**config.mk**
```make
export PLATFORM = asap7
export DESIGN_NAME = pc_sequencer
export DESIGN_NICKNAME = d
export VERILOG_FILES = /design/src/rtl/pc_sequencer.sv
export SDC_FILE = /design/constraint.sdc
export NUM_CORES = 1
export LEC_CHECK = 0
export BUFFER_PORTS_ARGS = -buffer_cell BUFx2_ASAP7_75t_R
export CAP_MARGIN = 5
export CORE_ASPECT_RATIO = 1.5
export CORE_MARGIN = 1
export CORE_UTILIZATION = 54
export CORNER = WC
export DETAILED_ROUTE_END_ITERATION = 10
export PLACE_DENSITY = 0.82
export SYNTH_ARGS = -nofsm -noshare
export SYNTH_HDL_FRONTEND = slang
export SYNTH_SLANG_ARGS = --single-unit
```
**constraint.sdc**
```tcl
# times in ps, capacitances in fF
create_clock -name CLK -period 1040 [get_ports CLK]
set_input_delay 208 -clock CLK [delete_from_list [all_inputs] [get_ports CLK]]
set_output_delay 208 -clock CLK [all_outputs]
set_load 1 [all_outputs]
```
**src/rtl/pc_sequencer.sv**
```systemverilog
`default_nettype none
// ============================================================================
// Module      : pc_sequencer
// Description : Program counter and fetch/execute sequencer for the ForthCPU
//               core. Fetches an instruction over a ready handshake, holds it
//               in IR while the execute datapath runs, commits the next PC
//               from the branch selects, and handles maskable interrupt entry
//               and a HALT state.
// Revision    : 1.0 - initial release
// ----------------------------------------------------------------------------
// Ports
//   CLK, RESET           clock; synchronous active-high reset
//   MEM_READY, INSTR_IN  instruction fetch handshake and data
//   EXEC_DONE            execute datapath finished current instruction
//   PC_OFFSETX, PC_BASEX branch selects (offset instead of INC, base reg
//                        instead of PC)
//   BASE_IN, OFFSET_IN   absolute base and two's-complement byte offset
//   HALT_REQ             halt after the current instruction
//   INT_REQ, INT_VECTOR  level interrupt request and entry address
//   IE_SETX, IE_CLRX     interrupt enable set / clear (clear wins)
//   PC_OUT, FETCH_REQ    fetch address and fetch-in-progress
//   IR_OUT               instruction register
//   EXEC_STARTX          pulse on first EXECUTE cycle
//   INT_ACK, RET_PC      interrupt entry pulse and saved return PC
//   IE, HALTED, STATE    interrupt enable, halt status, debug state code
// ============================================================================
module pc_sequencer #(
  parameter int               WIDTH        = 16,
  parameter logic [WIDTH-1:0] RESET_VECTOR = '0,
  parameter int               INC          = 2
) (
  input  logic             CLK,
  input  logic             RESET,
  input  logic             MEM_READY,
  input  logic [WIDTH-1:0] INSTR_IN,
  input  logic             EXEC_DONE,
  input  logic             PC_OFFSETX,
  input  logic             PC_BASEX,
  input  logic [WIDTH-1:0] BASE_IN,
  input  logic [WIDTH-1:0] OFFSET_IN,
  input  logic             HALT_REQ,
  input  logic             INT_REQ,
  input  logic [WIDTH-1:0] INT_VECTOR,
  input  logic             IE_SETX,
  input  logic             IE_CLRX,
  output logic [WIDTH-1:0] PC_OUT,
  output logic             FETCH_REQ,
  output logic [WIDTH-1:0] IR_OUT,
  output logic             EXEC_STARTX,
  output logic             INT_ACK,
  output logic [WIDTH-1:0] RET_PC,
  output logic             IE,
  output logic             HALTED,
  output logic [2:0]       STATE
);

  typedef enum logic [2:0] {
    ST_FETCH     = 3'd0,
    ST_EXECUTE   = 3'd1,
    ST_INTERRUPT = 3'd2,
    ST_HALT      = 3'd3
  } state_t;

  localparam logic [WIDTH-1:0] C_INC = WIDTH'(INC);

  state_t           state_q, state_d;
  logic [WIDTH-1:0] pc_q, pc_d;
  logic [WIDTH-1:0] ir_q, ir_d;
  logic [WIDTH-1:0] ret_pc_q, ret_pc_d;
  logic             ie_q, ie_d;
  logic             exec_start_q, exec_start_d;

  logic [WIDTH-1:0] w_base;
  logic [WIDTH-1:0] w_incr;
  logic             w_int_take;

  assign w_base = PC_BASEX   ? BASE_IN   : pc_q;
  assign w_incr = PC_OFFSETX ? OFFSET_IN : C_INC;

  // Interrupt decisions always use the registered enable, so a set arriving
  // in the same cycle as the boundary does not take effect there.
  assign w_int_take = INT_REQ & ie_q;

  always_comb begin
    state_d      = state_q;
    pc_d         = pc_q;
    ir_d         = ir_q;
    ret_pc_d     = ret_pc_q;
    exec_start_d = 1'b0;

    ie_d = ie_q;
    if (IE_SETX) ie_d = 1'b1;
    if (IE_CLRX) ie_d = 1'b0;

    case (state_q)
      ST_FETCH: begin
        if (MEM_READY) begin
          ir_d         = INSTR_IN;
          exec_start_d = 1'b1;
          state_d      = ST_EXECUTE;
        end
      end
      ST_EXECUTE: begin
        if (EXEC_DONE) begin
          pc_d = w_base + w_incr;
          if (w_int_take)    state_d = ST_INTERRUPT;
          else if (HALT_REQ) state_d = ST_HALT;
          else               state_d = ST_FETCH;
        end
      end
      ST_INTERRUPT: begin
        // pc_q already holds the committed next PC, which is the return point.
        ret_pc_d = pc_q;
        pc_d     = INT_VECTOR;
        ie_d     = 1'b0;
        state_d  = ST_FETCH;
      end
      ST_HALT: begin
        if (w_int_take) state_d = ST_INTERRUPT;
      end
      default: state_d = ST_FETCH;
    endcase
  end

  always_ff @(posedge CLK) begin
    if (RESET) begin
      state_q      <= ST_FETCH;
      pc_q         <= RESET_VECTOR;
      ir_q         <= '0;
      ret_pc_q     <= '0;
      ie_q         <= 1'b0;
      exec_start_q <= 1'b0;
    end else begin
      state_q      <= state_d;
      pc_q         <= pc_d;
      ir_q         <= ir_d;
      ret_pc_q     <= ret_pc_d;
      ie_q         <= ie_d;
      exec_start_q <= exec_start_d;
    end
  end

  // Status outputs decode registered state; they are forced low while reset
  // is held so nothing appears active before the first post-reset cycle.
  assign PC_OUT      = pc_q;
  assign IR_OUT      = ir_q;
  assign RET_PC      = ret_pc_q;
  assign IE          = ie_q;
  assign STATE       = state_q;
  assign FETCH_REQ   = ~RESET & (state_q == ST_FETCH);
  assign EXEC_STARTX = ~RESET & exec_start_q;
  assign INT_ACK     = ~RESET & (state_q == ST_INTERRUPT);
  assign HALTED      = ~RESET & (state_q == ST_HALT);

endmodule
`default_nettype wire

```
**asap7_excerpts/config.mk**
```make
# From asap7/config.mk (excerpt)
# The design's config.mk overrides what is set with ?=.
export DONT_USE_CELLS          = *x1p*_ASAP7* *xp*_ASAP7*
export DONT_USE_CELLS          += SDF* ICG*
export PLACE_DENSITY ?= 0.60
export MIN_ROUTING_LAYER       ?= M2
export MIN_CLK_ROUTING_LAYER   ?= M4
export MAX_ROUTING_LAYER       ?= M7
```
**asap7_excerpts/tech.lef**
```lef
# From asap7/lef/asap7_tech_1x_201209.lef (excerpt)
LAYER M2
  TYPE ROUTING ;
  DIRECTION HORIZONTAL ;
  WIDTH 0.018 ;
  PITCH 0.045 0.036 ;
END M2
LAYER M3
  TYPE ROUTING ;
  DIRECTION VERTICAL ;
  PITCH 0.036 ;
  WIDTH 0.018 ;
END M3
LAYER M4
  TYPE ROUTING ;
  DIRECTION HORIZONTAL ;
  PITCH 0.048 ;
  WIDTH 0.024 ;
END M4
LAYER M5
  TYPE ROUTING ;
  DIRECTION VERTICAL ;
  PITCH 0.048 ;
  WIDTH 0.024 ;
END M5
LAYER M6
  TYPE ROUTING ;
  DIRECTION HORIZONTAL ;
  PITCH 0.064 ;
  WIDTH 0.032 ;
END M6
LAYER M7
  TYPE ROUTING ;
  DIRECTION VERTICAL ;
  PITCH 0.064 ;
  WIDTH 0.032 ;
  TYPE ROUTING ;
  DIRECTION VERTICAL ;
END M7
# From asap7/lef/asap7sc7p5t_28_R_1x_220121a.lef (excerpt)
SITE asap7sc7p5t
  CLASS CORE ;
  SIZE 0.054 BY 0.270 ;
END asap7sc7p5t
```
**asap7_excerpts/setRC.tcl**
```tcl
# From asap7/setRC.tcl (excerpt)
# Resistance in kohm and capacitance in fF, per um of wire. Final timing uses extracted values instead.
set_layer_rc -layer M2 -resistance 4.62311E-02 -capacitance 1.84542E-01
set_layer_rc -layer M3 -resistance 3.63251E-02 -capacitance 1.53955E-01
set_layer_rc -layer M4 -resistance 2.03083E-02 -capacitance 1.89434E-01
set_layer_rc -layer M5 -resistance 1.93005E-02 -capacitance 1.71593E-01
set_layer_rc -layer M6 -resistance 1.18619E-02 -capacitance 1.76146E-01
set_layer_rc -layer M7 -resistance 1.25311E-02 -capacitance 1.47030E-01
set_wire_rc -signal -resistance 3.23151E-02 -capacitance 1.73323E-01
set_wire_rc -clock -resistance 5.13971E-02 -capacitance 1.44549E-01
```
**asap7_excerpts/cells.lib**
```liberty
/* Excerpt of the cell library that the flow read, with its values unchanged. Cells: for some kinds
   of gate, the type with the most total area after synthesis of run 1. Some cells of the worst
   setup path after layout of run 1 are included. Some of that path's arcs have their delay table,
   with only the index points near the path's slews and loads. Of an arc's conditions, only those
   that set its delay on the path are kept. Units and nominal conditions, the same in each file, are
   given once. Other cells, attributes and tables are omitted. */
/* asap7/lib/NLDM/asap7sc7p5t_AO_RVT_SS_nldm_211120.lib.gz */
library (asap7sc7p5t_AO_RVT_SS_nldm_211120) {
  delay_model : table_lookup;
  capacitive_load_unit (1,ff);
  leakage_power_unit : "1pW";
  time_unit : "1ps";
  voltage_unit : "1V";
  input_threshold_pct_fall : 50;
  input_threshold_pct_rise : 50;
  nom_temperature : 100;
  nom_voltage : 0.63;
  output_threshold_pct_fall : 50;
  output_threshold_pct_rise : 50;
  slew_lower_threshold_pct_fall : 10;
  slew_lower_threshold_pct_rise : 10;
  slew_upper_threshold_pct_fall : 90;
  slew_upper_threshold_pct_rise : 90;
  operating_conditions (PVT_0P63V_100C) {
    process : 1;
    temperature : 100;
    voltage : 0.63;
  }
  lu_table_template (delay_template_7x7_x1) {
    variable_1 : input_net_transition;
    variable_2 : total_output_net_capacitance;
  }
  cell (AO21x1_ASAP7_75t_R) {
    area : 0.08748;
    pin (Y) {
      direction : output;
      function : "(A1 * A2) + (B)";
      timing () {
        related_pin : "B";
        timing_sense : positive_unate;
        timing_type : combinational;
        when : "(!A1 * A2)";
        cell_fall (delay_template_7x7_x1) {
          index_1 ("20, 40");
          index_2 ("0.72, 1.44");
          values ( \
            "34.9007, 39.5338", \
            "39.6074, 44.2429" \
          );
        }
      }
    }
    pin (A1) {
      direction : input;
      capacitance : 0.514506;
    }
    pin (A2) {
      direction : input;
      capacitance : 0.528252;
    }
    pin (B) {
      direction : input;
      capacitance : 0.529141;
    }
  }
  cell (AO32x1_ASAP7_75t_R) {
    area : 0.11664;
    pin (Y) {
      direction : output;
      function : "(A1 * A2 * A3) + (B1 * B2)";
      timing () {
        related_pin : "A3";
        timing_sense : positive_unate;
        timing_type : combinational;
        when : "(A1 * A2 * B1 * !B2)";
        cell_fall (delay_template_7x7_x1) {
          index_1 ("5, 10, 20, 40, 80");
          index_2 ("1.44, 2.88, 5.76");
          values ( \
            "49.8004, 58.4965, 73.722", \
            "51.251, 59.9809, 75.2034", \
            "53.771, 62.5539, 77.7741", \
            "58.8017, 67.57, 82.8114", \
            "68.22, 76.9669, 92.2749" \
          );
        }
      }
    }
    pin (A1) {
      direction : input;
      capacitance : 0.466978;
    }
    pin (A2) {
      direction : input;
      capacitance : 0.382854;
    }
    pin (A3) {
      direction : input;
      capacitance : 0.431154;
    }
    pin (B1) {
      direction : input;
      capacitance : 0.415392;
    }
    pin (B2) {
      direction : input;
      capacitance : 0.373094;
    }
  }
}
/* asap7/lib/NLDM/asap7sc7p5t_INVBUF_RVT_SS_nldm_220122.lib.gz */
library (asap7sc7p5t_INVBUF_RVT_SS_nldm_211120) {
  lu_table_template (delay_template_7x7_x1) {
    variable_1 : input_net_transition;
    variable_2 : total_output_net_capacitance;
  }
  cell (BUFx2_ASAP7_75t_R) {
    area : 0.0729;
    leakage_power () {
      value : 1885.9;
    }
    pin (Y) {
      direction : output;
      function : "A";
      timing () {
        related_pin : "A";
        timing_sense : positive_unate;
        timing_type : combinational;
        cell_rise (delay_template_7x7_x1) {
          index_1 ("5, 10, 20, 40");
          index_2 ("1.44, 2.88, 5.76, 11.52, 23.04, 46.08, 92.16");
          values ( \
            "24.4071, 29.7048, 39.3654, 58.0474, 95.0163, 168.819, 316.285", \
            "26.3042, 31.6256, 41.1868, 59.9505, 96.839, 170.67, 318.201", \
            "29.897, 35.1704, 44.8399, 63.53, 100.531, 174.337, 321.807", \
            "36.702, 41.9959, 51.6744, 70.2806, 107.291, 181.112, 328.579" \
          );
        }
      }
    }
    pin (A) {
      direction : input;
      capacitance : 0.5065;
    }
  }
}
/* asap7/lib/NLDM/asap7sc7p5t_OA_RVT_SS_nldm_211120.lib.gz */
library (asap7sc7p5t_OA_RVT_SS_nldm_211120) {
  lu_table_template (delay_template_7x7_x1) {
    variable_1 : input_net_transition;
    variable_2 : total_output_net_capacitance;
  }
  cell (OA211x2_ASAP7_75t_R) {
    area : 0.11664;
    leakage_power () {
      value : 2244.72;
    }
    pin (Y) {
      direction : output;
      function : "(A1 * B * C) + (A2 * B * C)";
    }
    pin (A1) {
      direction : input;
      capacitance : 0.452518;
    }
    pin (A2) {
      direction : input;
      capacitance : 0.481403;
    }
    pin (B) {
      direction : input;
      capacitance : 0.364942;
    }
    pin (C) {
      direction : input;
      capacitance : 0.375156;
    }
  }
  cell (OA21x2_ASAP7_75t_R) {
    area : 0.10206;
    pin (Y) {
      direction : output;
      function : "(A1 * B) + (A2 * B)";
      timing () {
        related_pin : "A2";
        timing_sense : positive_unate;
        timing_type : combinational;
        cell_rise (delay_template_7x7_x1) {
          index_1 ("5, 10, 20");
          index_2 ("1.44, 2.88, 5.76");
          values ( \
            "29.5848, 35.3592, 45.4641", \
            "31.1378, 36.9426, 47.0642", \
            "34.4244, 40.1702, 50.2731" \
          );
        }
      }
    }
    pin (A1) {
      direction : input;
      capacitance : 0.513005;
    }
    pin (A2) {
      direction : input;
      capacitance : 0.542924;
    }
    pin (B) {
      direction : input;
      capacitance : 0.531608;
    }
  }
}
/* asap7/lib/NLDM/asap7sc7p5t_SEQ_RVT_SS_nldm_220123.lib */
library (asap7sc7p5t_SEQ_RVT_SS_nldm_220123) {
  cell (DFFHQNx1_ASAP7_75t_R) {
    area : 0.2916;
    leakage_power () {
      value : 3148.24;
    }
    pin (QN) {
      direction : output;
      function : "IQN";
    }
    pin (CLK) {
      direction : input;
      capacitance : 0.446638;
    }
    pin (D) {
      direction : input;
      capacitance : 0.524726;
    }
    ff (IQN,IQNN) {
      clocked_on : "CLK";
      next_state : "!D";
    }
  }
}
/* asap7/lib/NLDM/asap7sc7p5t_SIMPLE_RVT_SS_nldm_211120.lib.gz */
library (asap7sc7p5t_SIMPLE_RVT_SS_nldm_211120) {
  lu_table_template (delay_template_7x7_x1) {
    variable_1 : input_net_transition;
    variable_2 : total_output_net_capacitance;
  }
  cell (NOR2x1_ASAP7_75t_R) {
    area : 0.08748;
    pin (Y) {
      direction : output;
      function : "(!A * !B)";
      timing () {
        related_pin : "B";
        timing_sense : negative_unate;
        timing_type : combinational;
        cell_fall (delay_template_7x7_x1) {
          index_1 ("80, 160, 320");
          index_2 ("1.44, 2.88, 5.76");
          values ( \
            "35.2207, 46.3748, 63.4005", \
            "48.4326, 64.1508, 87.6635", \
            "67.3051, 89.0294, 120.683" \
          );
        }
      }
    }
    pin (A) {
      direction : input;
      capacitance : 0.940205;
    }
    pin (B) {
      direction : input;
      capacitance : 0.955654;
    }
  }
  cell (OR3x1_ASAP7_75t_R) {
    area : 0.08748;
    pin (Y) {
      direction : output;
      function : "(A) + (B) + (C)";
      timing () {
        related_pin : "B";
        timing_sense : positive_unate;
        timing_type : combinational;
        cell_fall (delay_template_7x7_x1) {
          index_1 ("20, 40, 80");
          index_2 ("0.72, 1.44");
          values ( \
            "45.6194, 51.1394", \
            "49.9718, 55.5064", \
            "57.4705, 63.2275" \
          );
        }
      }
    }
    pin (A) {
      direction : input;
      capacitance : 0.549179;
    }
    pin (B) {
      direction : input;
      capacitance : 0.510903;
    }
    pin (C) {
      direction : input;
      capacitance : 0.511424;
    }
  }
  cell (XOR2x2_ASAP7_75t_R) {
    area : 0.16038;
    pin (Y) {
      direction : output;
      function : "(A * !B) + (!A * B)";
      timing () {
        related_pin : "B";
        timing_sense : negative_unate;
        timing_type : combinational;
        when : "A";
        cell_rise (delay_template_7x7_x1) {
          index_1 ("20, 40");
          index_2 ("1.44, 2.88, 5.76");
          values ( \
            "53.2917, 59.2748, 69.5745", \
            "59.9333, 65.8999, 76.2168" \
          );
        }
      }
    }
    pin (A) {
      direction : input;
      capacitance : 0.847255;
    }
    pin (B) {
      direction : input;
      capacitance : 0.901156;
    }
  }
}
```
# ---- After elaboration in Yosys (flattened, before gate mapping)
# Cells that the tools add are included.
dict set report word_totals {
  reg_bits 53
  latch_bits 0
  mem_bits_rw 0
  mem_bits_ro 0
  input_bits 74
  out_inout_bits 56
  elab_cells 38
  mem_count 0
}
dict set report classes {
  n_addsub 1
  mul 0
  div_mod_pow 0
  order_cmp 0
  n_eq_ne 6
  shift 0
  mux 11
  bitwise 7
  n_reduce_logical 7
}
# operator count
set op_table {}
lappend op_table {{16-bit 2-to-1 mux} 3}
lappend op_table {{16-bit one-hot mux with 2 select lines} 1}
lappend op_table {{16-bit adder} 1}
lappend op_table {{3-bit 2-to-1 mux} 3}
lappend op_table {{3-bit one-hot mux with 3 select lines} 1}
lappend op_table {{3-bit by 2-bit equality test with 1-bit output, second input constant} 2}
lappend op_table {{2-bit != test, second input constant} 3}
lappend op_table {{1-bit AND} 5}
lappend op_table {{2-bit 2-to-1 mux} 2}
lappend op_table {{2-bit AND reduction} 2}
lappend op_table {{3-bit by 1-bit equality test with 1-bit output, second input constant} 1}
lappend op_table {{3-bit logical NOT} 1}
lappend op_table {{3-bit AND reduction} 1}
lappend op_table {{3-bit OR reduction} 1}
lappend op_table {{1-bit inverter} 2}
lappend op_table {{2-bit nonzero test} 1}
lappend op_table {{2-bit OR reduction} 1}
lappend op_table {{1-bit 2-to-1 mux} 1}

# ---- Depth between registers and ports, before layout
# Gate-level depths: netlist of run 1.
dict set report logic_depth {
  ltp_word 4
  depth_mapped 14
  ltp_nobuf 11
}

# ---- Worst setup path before layout of run 1
# Ideal clock, no wire load.
dict set report synth_path {
  kind {input to register}
  start {input port PC_OFFSETX}
  end {register pc_q[10], in the netlist PC_OUT[10]}
  setup_ps 8.5
  arrival_time_ps 822.7
  required_ps 1031.5
  setup_slack_ps 208.8
  cell_stages 14
  n_path_buf 4
  path_cell_list {BUFx2 BUFx2 BUFx2 NAND2x1 FAx1 INVx1 AND4x1 OR4x1 AND5x1 AO211x2 XOR2x2 AO221x1 OA211x2 BUFx2}
}
dict set report synth_via {
  elab_chain_cells 4
}
# element line_no
set synth_lines {}
lappend synth_lines {{from (decl)} 37} ;# input logic PC_OFFSETX,
lappend synth_lines {{16-bit 2-to-1 mux} 78} ;# assign w_incr = PC_OFFSETX ? OFFSET_IN : C_INC;
lappend synth_lines {{16-bit adder} 105} ;# pc_d = w_base + w_incr;
lappend synth_lines {{16-bit 2-to-1 mux} 104} ;# if (EXEC_DONE) begin
lappend synth_lines {{16-bit one-hot mux with 2 select lines} 95} ;# case (state_q)
lappend synth_lines {{to (signal assigned)} 135} ;# pc_q <= pc_d;
lappend synth_lines {{to (decl)} 67} ;# logic [WIDTH-1:0] pc_q, pc_d;
# No other way between the ends. The select of a mux whose other input is x is not followed.
# A chain may end at the register's enable or synchronous reset.

# ---- Worst setup path after layout of run 1
dict set report layout_path {
  start {input port PC_BASEX}
  end {register pc_q[13], in the netlist PC_OUT[13]}
}
dict set report layout_via {
  elab_chain_cells 4
}
# element line_no
set layout_lines {}
lappend layout_lines {{from (decl)} 38} ;# input logic PC_BASEX,
lappend layout_lines {{16-bit 2-to-1 mux} 77} ;# assign w_base = PC_BASEX ? BASE_IN : pc_q;
lappend layout_lines {{16-bit adder} 105}
lappend layout_lines {{16-bit 2-to-1 mux} 104}
lappend layout_lines {{16-bit one-hot mux with 2 select lines} 95}
# No other way between the ends. The select of a mux whose other input is x is not followed.

# ---- The excerpt's cells in the synthesized netlist of run 1
# lib_cell count total_area_um2
set synth_cell_usage {}
lappend synth_cell_usage {DFFHQNx1 52 15.163}
lappend synth_cell_usage {OA211x2 50 5.832}
lappend synth_cell_usage {BUFx2 63 4.593}
lappend synth_cell_usage {OR3x1 28 2.449}
lappend synth_cell_usage {OA21x2 23 2.347}
lappend synth_cell_usage {AO21x1 25 2.187}
lappend synth_cell_usage {NOR2x1 21 1.837}
lappend synth_cell_usage {XOR2x2 7 1.123}
lappend synth_cell_usage {AO32x1 5 0.583}
lappend synth_cell_usage {{types not in the excerpt (25)} 213 19.479}
lappend synth_cell_usage {total 487 55.594}

# ---- Slew, load and delay along the final worst setup path of run 1
# Extracted parasitics: loads include the wires, and delays are computed at the effective capacitance, not at the whole load.
dict set report layout_launch {
  kind {input to register}
  input_arrival_ps 208.0
}
# lib_cell pins edges wire_delay_in_ps input_slew_ps load_cap_fF arc_delay_ps
set layout_path_arcs {}
lappend layout_path_arcs {BUFx2 A->Y rise->rise 0.0 0.1 4.29 32.0}
lappend layout_path_arcs {BUFx2 A->Y rise->rise 0.3 37.9 25.22 112.3}
lappend layout_path_arcs {NOR2x1 B->Y rise->fall 1.1 194.1 2.87 69.2}
lappend layout_path_arcs {OR3x1 B->Y fall->fall 0.1 72.8 0.54 54.6}
lappend layout_path_arcs {AO32x1 A3->Y fall->fall 0.0 18.0 1.75 55.0}
lappend layout_path_arcs {AO32x1 A3->Y fall->fall 0.3 31.2 1.51 57.0}
lappend layout_path_arcs {AO21x1 B->Y fall->fall 0.2 28.7 0.55 35.8}
lappend layout_path_arcs {AO222x2 A2->Y fall->fall 0.0 13.5 2.95 75.3}
lappend layout_path_arcs {XOR2x2 B->Y fall->rise 0.2 35.1 0.59 54.7}
lappend layout_path_arcs {OA21x2 A2->Y rise->rise 0.0 14.1 0.55 28.9}
dict set report layout_path_end {
  arrival_time_ps 785.3
  required_ps 1104.4
  setup_slack_ps 319.2
}

==> flow_summary.json, run 1 <==
{
  "status": "finished clean",
  "min_delay_worst_endpoint": "RET_PC[5]$_SDFFE_PP0P_",
  "drt-m2-wl_um": 445,
  "synthArstFlopShare_pct": 0,
  "clock_latency_ps": 84,
  "power_frac_seq_pct": 44.8,
  "timing.final.ws_setup_ps": 319,
  "dieHeight_um": 14.4,
  "finalClockSkew_ps": 5.85,
  "hpwl_um": 964,
  "period_needed_ps": 721,
  "portBuffers": 128,
  "ff2ff_path_depth": 11,
  "via_per_inst": 6.66,
  "ant_nets": 0,
  "intPower_uw": 84.4,
  "worstHoldPathCells": 2,
  "tightest_slew_ps": 224,
  "yosys-top-cells-area": "DFFHQNx1 (27%), OA211x2 (10%), BUFx2 (8.3%)",
  "core_area_um2": 99.7,
  "clkPwrFrac_pct": 19.3,
  "cts.clk_slew.worst_paths_ps": 41,
  "dp_cells": 643,
  "grt_usage_pct": 9.58,
  "clock_sinks": 52,
  "total_leakage_power_nw": 790,
  "gp_congestion": 0.542,
  "ys_warn_count": 1,
  "cts_root_buf": "BUFx4",
  "synthFlopType": "DFFHQNx1",
  "hp-class": "reg -> reg",
  "final_cells": 650,
  "postCtsSetupBuffers": 0,
  "power_density_nw_per_um2": 1900,
  "avgRoutedWirePerCell_um": 1.80,
  "syn-cell-area_um2": 55.6,
  "yosysTopAreaCell": "DFFHQNx1",
  "ios": 130,
  "reg2reg_to": "PC_OUT[10]$_SDFFE_PP0P_",
  "ys_seq_area_share_pct": 27.3,
  "ctsResizeCount": 0,
  "peakVddDrop_mv": 0.716,
  "timing.fmax_mhz": 1390,
  "switching_share_pct": 29.4,
  "p_comb_share_pct": 35.9,
  "initialDrtViolationCount": 62,
  "slew_viol_final": 0,
  "whs_ps": 114,
  "grt_pass1_wl_um": 1880,
  "drc_errors": 0,
  "rsz0062_at_grt": "false",
  "cts_tree": "built",
  "htreeDepth": 2,
  "num_rows": 45,
  "maxSlewHeadroom_pct": 29.9,
  "ctsHoldBuffers": 0,
  "grt.overflow.total": 0,
  "power.total_uw": 121,
  "syn_area_per_cell_um2": 0.114,
  "drive_gt1_share_pct": 51.1,
  "r2r-start": "PC_OUT[0]$_SDFFE_PP0P_",
  "start_util_pct": 55.7,
  "crit_path_end_kind": "flop",
  "synth_fp_nets": 562,
  "timing_hold_violations_final": 0,
  "synth_common_cells": "BUFx2 (63), INVx1 (63), DFFHQNx1 (52)",
  "worstPathRequired_ps": 1104,
  "dieWidth_um": 10.3,
  "rrSetupSlack_ps": 395,
  "hp-start": "RET_PC[5]$_SDFFE_PP0P_",
  "synth.distinct_cells": 34,
  "switching_power_uw": 35.5,
  "vias": 4327,
  "setup_tns_ps": 0,
  "routed_wl_um": 1170,
  "ys_ff_latch": 52,
  "period_share_pct": 69.3,
  "cp_max_fo": 30,
  "grt_pass1_vias": 4134,
  "worstPathArrival_ps": 785,
  "dpl_worst_slack_ps": 224,
  "synth_top_area_share_pct": 27.3,
  "cts_buffers": 5,
  "syn-instance-count": 487,
  "critical_path_class": "in -> reg",
  "highest_layer": "M5",
  "diodes": 0,
  "nets": 635,
  "die_area_um2": 148,
  "maxCapViolCount": 0,
  "setup_viol": 0,
  "area_growth_pct": 14.3,
  "grt_max_degree": 38,
  "drtPass1Iterations": 4,
  "wl_m4_um": 87,
  "fill_cells": 573,
  "wl_m3_um": 581,
  "clock_path_buffers": 2,
  "start_kind": "input port"
}
==> cell type report <==
cell class	instances	area, um^2	share of cell area, %
Sequential cell	52	15.2	23.9
Timing Repair Buffer	132	9.62	15.1
Tap cell	90	2.62	4.13
Inverter	63	2.77	4.36
Clock buffer	7	0.744	1.17
Tie cell	1	0.0437	0.0688
Multi-Input combinational cell	305	32.6	51.3
==> cells by family after synthesis <==
logic type	after synthesis	share of synthesized area [%]
AOI/OAI and AO/OA	129	26.8
xor gates and xnor gates	24	6.98
other	1	0.0787
adders and majority gates	6	1.55
DFF	52	27.3
and+or+nand+nor	146	23.4
buffers and inverters	129	14.0
==> through the flow <==
stage                     util [%]  instance area, um^2
final                         63.7                 63.6
after global routing          63.7                 63.6
after CTS                     63.7                 63.6
after detailed placement      63.0                 62.8
after global placement        63.0                 62.8
after floorplan                  -                 55.6
==> worst max-delay path by stage <==
stage          slack [ps]                       to  startpoint  cells after the start
5_1_grt               301  PC_OUT[13]$_SDFFE_PP0P_    PC_BASEX                     10
2_1_floorplan         209  PC_OUT[10]$_SDFFE_PP0P_  PC_OFFSETX                     14
4_1_cts               318  PC_OUT[13]$_SDFFE_PP0P_    PC_BASEX                     10
3_5_place_dp          224  PC_OUT[13]$_SDFFE_PP0P_    PC_BASEX                     10
3_3_place_gp          232  PC_OUT[13]$_SDFFE_PP0P_    PC_BASEX                     10
6_report              319  PC_OUT[13]$_SDFFE_PP0P_    PC_BASEX                     10
==> registers in the layout (all words and copies together), names as in the netlist <==
name	flops
PC_OUT	16
STATE	2
exec_start_q	1
RET_PC	16
IR_OUT	16
IE	1
==> worst max-delay path, cell delays in order <==
cell     delay [ps]
BUFx2            32
BUFx2           112
NOR2x1           69
OR3x1            55
AO32x1           55
AO32x1           57
AO21x1           36
AO222x2          75
XOR2x2           55
OA21x2           29
==> cell usage in the layout (no fill, tap or decap), types with 15 or more instances in the layout <==
master,Yosys,final
OR3x1,28,28
DFFHQNx1,52,52
AO21x1,25,25
OA211x2,50,50
NOR2x1,21,21
OA21x2,23,23
INVx1,63,62
XNOR2x2,15,15
NAND2x1,37,37
BUFx2,63,132
AND2x2,28,28
==> per-layer routing <==
layer,vias up,GRT usage [%]
M1,1749,-
M2,2256,20.5
M3,261,19.8
M4,61,2.53
M5,0,3.65
M6,0,0
M7,-,0
==> power by group through the flow <==
| stage | clock (mW) | sequential (mW) | combinational (mW) |
|---|---|---|---|
| global route | 0.0249 | 0.0543 | 0.0455 |
| finish | 0.0233 | 0.0541 | 0.0433 |
| CTS | 0.0237 | 0.0541 | 0.0434 |
| detailed placement | 0 | 0.0560 | 0.0433 |
| global placement | 0 | 0.0560 | 0.0427 |
| floorplan | 0 | 0.0553 | 0.0360 |
Note: power is estimated with default switching activity, not from simulation.
==> run 2, diff against run 1 <==
==> constraint.sdc (replaced) <==
# times in ps, capacitances in fF
create_clock -name CLK -period 710 [get_ports CLK]
set_input_delay 142 -clock CLK [delete_from_list [all_inputs] [get_ports CLK]]
set_output_delay 142 -clock CLK [all_outputs]
set_load 1 [all_outputs]
==> flow_summary.json, run 2 (synthesis results as in run 1) <==
{
  "ios": 130,
  "ant_nets": 0,
  "ctsResizeCount": 0,
  "num_rows": 45,
  "cts_root_buf": "BUFx4",
  "period_needed_ps": 625,
  "timing.fmax_mhz": 1600,
  "slew_viol_final": 0,
  "nets": 639,
  "drive_gt1_share_pct": 51.6,
  "postCtsSetupBuffers": 0,
  "wl_m3_um": 599,
  "crit_chain": "BUFx2 -> BUFx3 -> NOR2x1 -> OR3x1 -> AO32x1 -> AO32x1 -> AO21x1 -> AO222x2 -> XOR2x2 -> OA21x2",
  "vias": 4342,
  "gp_congestion": 0.545,
  "hp-class": "in -> reg",
  "power_density_nw_per_um2": 2940,
  "drc_errors": 0,
  "start_util_pct": 55.7,
  "grt_pass1_wl_um": 1930,
  "initialDrtViolationCount": 77,
  "placed_cell_area_um2": 63.2,
  "worstPathRequired_ps": 775,
  "hpwl_um": 970,
  "finalClockSkew_ps": 7.76,
  "portBuffers": 128,
  "final_cell_mix": "BUFx2 (133), INVx1 (62), DFFHQNx1 (52)",
  "grt_usage_pct": 9.74,
  "worstPathArrival_ps": 691,
  "dieHeight_um": 14.4,
  "period_share_pct": 88.0,
  "maxCapViolCount": 0,
  "tightest_slew_ps": 231,
  "max_stage_delay_ps": 84,
  "highest_layer": "M5",
  "drtPass1Iterations": 4,
  "clock_sinks": 52,
  "die_area_um2": 148,
  "r2r-start": "PC_OUT[0]$_SDFFE_PP0P_",
  "via_per_inst": 6.64,
  "area_growth_pct": 15.8,
  "clock_latency_ps": 86,
  "status": "finished clean",
  "setup_viol": 0,
  "grt.overflow.total": 0,
  "total_leakage_power_nw": 809,
  "critical_path_class": "in -> reg",
  "maxSlewHeadroom_pct": 27.8,
  "ctsHoldBuffers": 0,
  "critPathLaunch": "PC_BASEX",
  "rsz0062_at_grt": "false",
  "wl_m4_um": 89,
  "grt_max_degree": 29,
  "peakVddDrop_mv": 1.08,
  "start_kind": "input port",
  "timing_hold_violations_final": 0,
  "cp_common_cell": "AO32x1",
  "grt_pass1_vias": 4225,
  "drt-m2-wl_um": 434,
  "diodes": 0,
  "timing.final.ws_setup_ps": 84.9,
  "dpl_worst_slack_ps": -2.24,
  "clock_path_buffers": 2,
  "cp_max_fo": 28,
  "hp-start": "INT_VECTOR[10]",
  "cp_slowest_cell": "BUFx3",
  "cts_tree": "built",
  "avgRoutedWirePerCell_um": 1.81,
  "mostFrequentLayoutCell": "BUFx2",
  "crit_path_end_kind": "flop",
  "finalInstanceArea_um2": 64.4,
  "routed_wl_um": 1180,
  "cts.clk_slew.worst_paths_ps": 44,
  "dieWidth_um": 10.3,
  "core_area_um2": 99.7,
  "htreeDepth": 2,
  "cts_buffers": 5
}
==> run 2: final timing paths <==
kind	to	slack, ps	cells past startpoint
worst max-delay path	PC_OUT[13]$_SDFFE_PP0P_	85	10
worst min-delay path	PC_OUT[10]$_SDFFE_PP0P_	100	2
worst max register to register	PC_OUT[10]$_SDFFE_PP0P_	101	11
worst min register to register	RET_PC[5]$_SDFFE_PP0P_	114	2
==> run 2: metrics by stage <==
stage	TNS [ps]	cells	power [mW]	util, %	hold slack [ps]
floorplan	0	487	0.134	-	112
global placement	0	647	0.145	63.4	114
detailed placement	-2.24	647	0.145	63.4	114
CTS	0	654	0.189	64.5	99.0
global route	0	654	0.195	64.5	96.1
finish	0	654	0.189	64.5	100
==> run 2: worst max-delay path, delay by kind of cell <==
family | cells | cell delay (ps)
xor gates and xnor gates | 1 | 55
buffers and inverters | 2 | 122
AOI/OAI and AO/OA | 5 | 253
and+or+nand+nor | 2 | 110
==> run 2: layout make-up <==
type / count / area [um^2]
repair buffers: 136 / 9.96
well taps: 90 / 2.62
tie cells: 1 / 0.0437
fillers: 570 / 35.4
multi-input cells: 305 / 32.7
flip-flops and latches: 52 / 15.2
inverters: 63 / 2.77
clock buffers: 7 / 1.15
==> run 2: where the power goes <==
| group | internal (mW) | switching [mW] |
|---|---|---|
| Combinational | 0.0348 | 0.0283 |
| Clock | 0.0257 | 0.0206 |
| Sequential | 0.0750 | 0.00382 |
==> run 2: per-layer routing <==
metal  GRT usage [%]  up-vias
M5              3.87        0
M2              20.4     2268
M3              20.6      257
M4              2.34       61
M7                 0        -
M1                 -     1756
M6                 0        0
==> run 3, diff against run 2 <==
--- a/config.mk
+++ b/config.mk
@@ -5,13 +5,15 @@
 export SDC_FILE = /design/constraint.sdc
 export NUM_CORES = 1
 export LEC_CHECK = 0
-export BUFFER_PORTS_ARGS = -buffer_cell BUFx2_ASAP7_75t_R
+export ABC_AREA = 1
+export BUFFER_PORTS_ARGS = -buffer_cell BUFx4_ASAP7_75t_R
 export CAP_MARGIN = 5
 export CORE_ASPECT_RATIO = 1.5
 export CORE_MARGIN = 1
-export CORE_UTILIZATION = 54
+export CORE_UTILIZATION = 55
 export CORNER = WC
 export DETAILED_ROUTE_END_ITERATION = 10
+export HOLD_SLACK_MARGIN = 3.0
 export PLACE_DENSITY = 0.82
 export SYNTH_ARGS = -nofsm -noshare
 export SYNTH_HDL_FRONTEND = slang
==> flow_summary.json, run 3 <==
{
  "cp_max_fo": 25,
  "start_kind": "input port",
  "setup_tns_ps": 0,
  "avgRoutedWirePerCell_um": 1.79,
  "ys_seq_area_share_pct": 23.5,
  "clock_latency_ps": 86,
  "cp_top_family": "simple AND/OR/NAND/NOR gates",
  "num_rows": 48,
  "final_cell_mix": "BUFx4 (133), INVx1 (115), NAND2x1 (79)",
  "syn-cell-area_um2": 64.6,
  "vias": 5139,
  "highest_layer": "M5",
  "grt.overflow.total": 0,
  "via_per_inst": 6.42,
  "grt_max_degree": 26,
  "nets": 779,
  "final_util_pct": 69.6,
  "crit_buf_inv": 2,
  "ys_warn_count": 1,
  "drc_errors": 0,
  "drt-m2-wl_um": 473,
  "power.total_uw": 207,
  "crit_path_end_kind": "flop",
  "clock_path_buffers": 2,
  "p_comb_share_pct": 40.5,
  "yosysTopAreaCell": "DFFHQNx1",
  "power_frac_seq_pct": 37.5,
  "power_density_nw_per_um2": 2600,
  "total_leakage_power_nw": 1020,
  "timing.final.ws_setup_ps": 154,
  "maxSlewHeadroom_pct": 37.7,
  "dieHeight_um": 15.3,
  "maxCapViolCount": 0,
  "wl_m3_um": 740,
  "switching_power_uw": 70.4,
  "synth.distinct_cells": 31,
  "critical_path_class": "in -> reg",
  "period_share_pct": 78.3,
  "clkPwrFrac_pct": 22.1,
  "drive_gt1_share_pct": 34.2,
  "slew_viol_final": 0,
  "synthFlopType": "DFFHQNx1",
  "postCtsSetupBuffers": 0,
  "r2r-start": "STATE[0]$_SDFFE_PP0P_",
  "start_util_pct": 56.7,
  "peakVddDrop_mv": 1.32,
  "whs_ps": 90.2,
  "critPathLaunch": "PC_BASEX",
  "max_stage_delay_ps": 80,
  "hpwl_um": 1230,
  "ios": 130,
  "ctsHoldBuffers": 0,
  "status": "finished clean",
  "synth_top_area_share_pct": 23.5,
  "mostFrequentLayoutCell": "BUFx4",
  "area_growth_pct": 22.9,
  "rsz0062_at_grt": "false",
  "dieWidth_um": 10.9,
  "cp_slowest_cell": "BUFx5",
  "seqCellArea_um2": 15.2,
  "portBuffers": 128,
  "timing.fmax_mhz": 1800,
  "grt_pass1_vias": 5297,
  "drtPass1Iterations": 6,
  "wl_m4_um": 154,
  "ys_ff_latch": 52,
  "switching_share_pct": 34.1,
  "gp_congestion": 0.582,
  "finalClockSkew_ps": 6.16,
  "timing_hold_violations_final": 0,
  "synth_fp_nets": 659,
  "hp-start": "MEM_READY",
  "syn_area_per_cell_um2": 0.111,
  "multiInputGateArea_um2": 41.3,
  "crit_chain": "BUFx4 -> BUFx5 -> NAND2x1 -> AOI21x1 -> NOR2x1 -> NAND2x2 -> NOR2x1 -> NAND2x1 -> NOR2x1 -> OAI21x1 -> NAND2x1 -> OAI21x1 -> AOI21x1",
  "die_area_um2": 166,
  "core_area_um2": 114,
  "initialDrtViolationCount": 58,
  "tightest_slew_ps": 199,
  "fill_cells": 642,
  "worstPathRequired_ps": 773,
  "synth.most_common_cell": "INVx1",
  "diodes": 0,
  "period_needed_ps": 556,
  "htreeDepth": 2,
  "yosys-top-cells-area": "DFFHQNx1 (23%), AOI21x1 (13%), NAND2x1 (11%)",
  "grt_pass1_wl_um": 2360,
  "dpl_worst_slack_ps": 69.0,
  "cts.clk_slew.worst_paths_ps": 47,
  "worstPathArrival_ps": 619,
  "cts_tree": "built",
  "grt_usage_pct": 10.8,
  "syn-instance-count": 584,
  "synth_common_cells": "INVx1 (115), NAND2x1 (79), AOI21x1 (73)",
  "hp-class": "in -> reg",
  "setup_viol": 0,
  "ctsResizeCount": 0,
  "synthArstFlopShare_pct": 0,
  "cts_buffers": 5,
  "intPower_uw": 135,
  "finalInstanceArea_um2": 79.4,
  "routed_wl_um": 1440,
  "clock_sinks": 52,
  "placed_cell_area_um2": 78.3,
  "final_cells": 801,
  "ant_nets": 0,
  "dp_cells": 793,
  "cts_root_buf": "BUFx4"
}
run 3: cell type report:
type / instances / area share (%)
tap: 96 / 3.52
multi-input combinational: 388 / 52.0
inverter: 122 / 6.86
tie: 1 / 0.0551
clock buffer: 6 / 1.19
timing repair buffer: 134 / 17.0
sequential: 52 / 19.1
clock inverter: 2 / 0.239
run 3: final timing paths:
path                              to  slack (ps)  depth (start not counted)
max          PC_OUT[13]$_SDFFE_PP0P_         154                         13
min          exec_start_q$_SDFF_PP0_          90                          2
max reg2reg   PC_OUT[4]$_SDFFE_PP0P_         207                          6
min reg2reg  RET_PC[15]$_SDFFE_PP0P_          99                          2
run 3: power by group through the flow:
stage               Combinational [mW]  Clock, mW  Sequential (mW)
floorplan                       0.0624          0           0.0799
global placement                0.0825          0           0.0805
detailed placement              0.0836          0           0.0805
CTS                             0.0840     0.0462           0.0775
global route                    0.0878     0.0481           0.0778
finish                          0.0837     0.0456           0.0775
run 3: per-layer routing:
| metal | global-route usage [%] | vias up |
|---|---|---|
| M1 | - | 2084 |
| M2 | 19.9 | 2696 |
| M3 | 24.0 | 282 |
| M4 | 4.65 | 77 |
| M5 | 3.74 | 0 |
| M6 | 0 | 0 |
| M7 | 0 | - |
run 3: cells by family (layout without fill, tap and decap cells):
kind of cell             Yosys count  after routing  share of synthesized area [%]
AND/OR/NAND/NOR                  175            175                           26.1
buffers and inverters            143            264                           12.6
other                              1              1                         0.0677
XOR/XNOR                           7              7                           1.78
flip-flops                        52             52                           23.5
AO/OA/AOI/OAI                    205            205                           35.7
adder cells (fa/ha/maj)            1              1                          0.316
run 3: worst register-to-register path, stage by stage (launching register included):
cell	delay, ps
DFFHQNx1	118
INVx1	53
NOR2x1	78
NOR2x1	89
INVx2	65
OA21x2	51
OA21x2	31
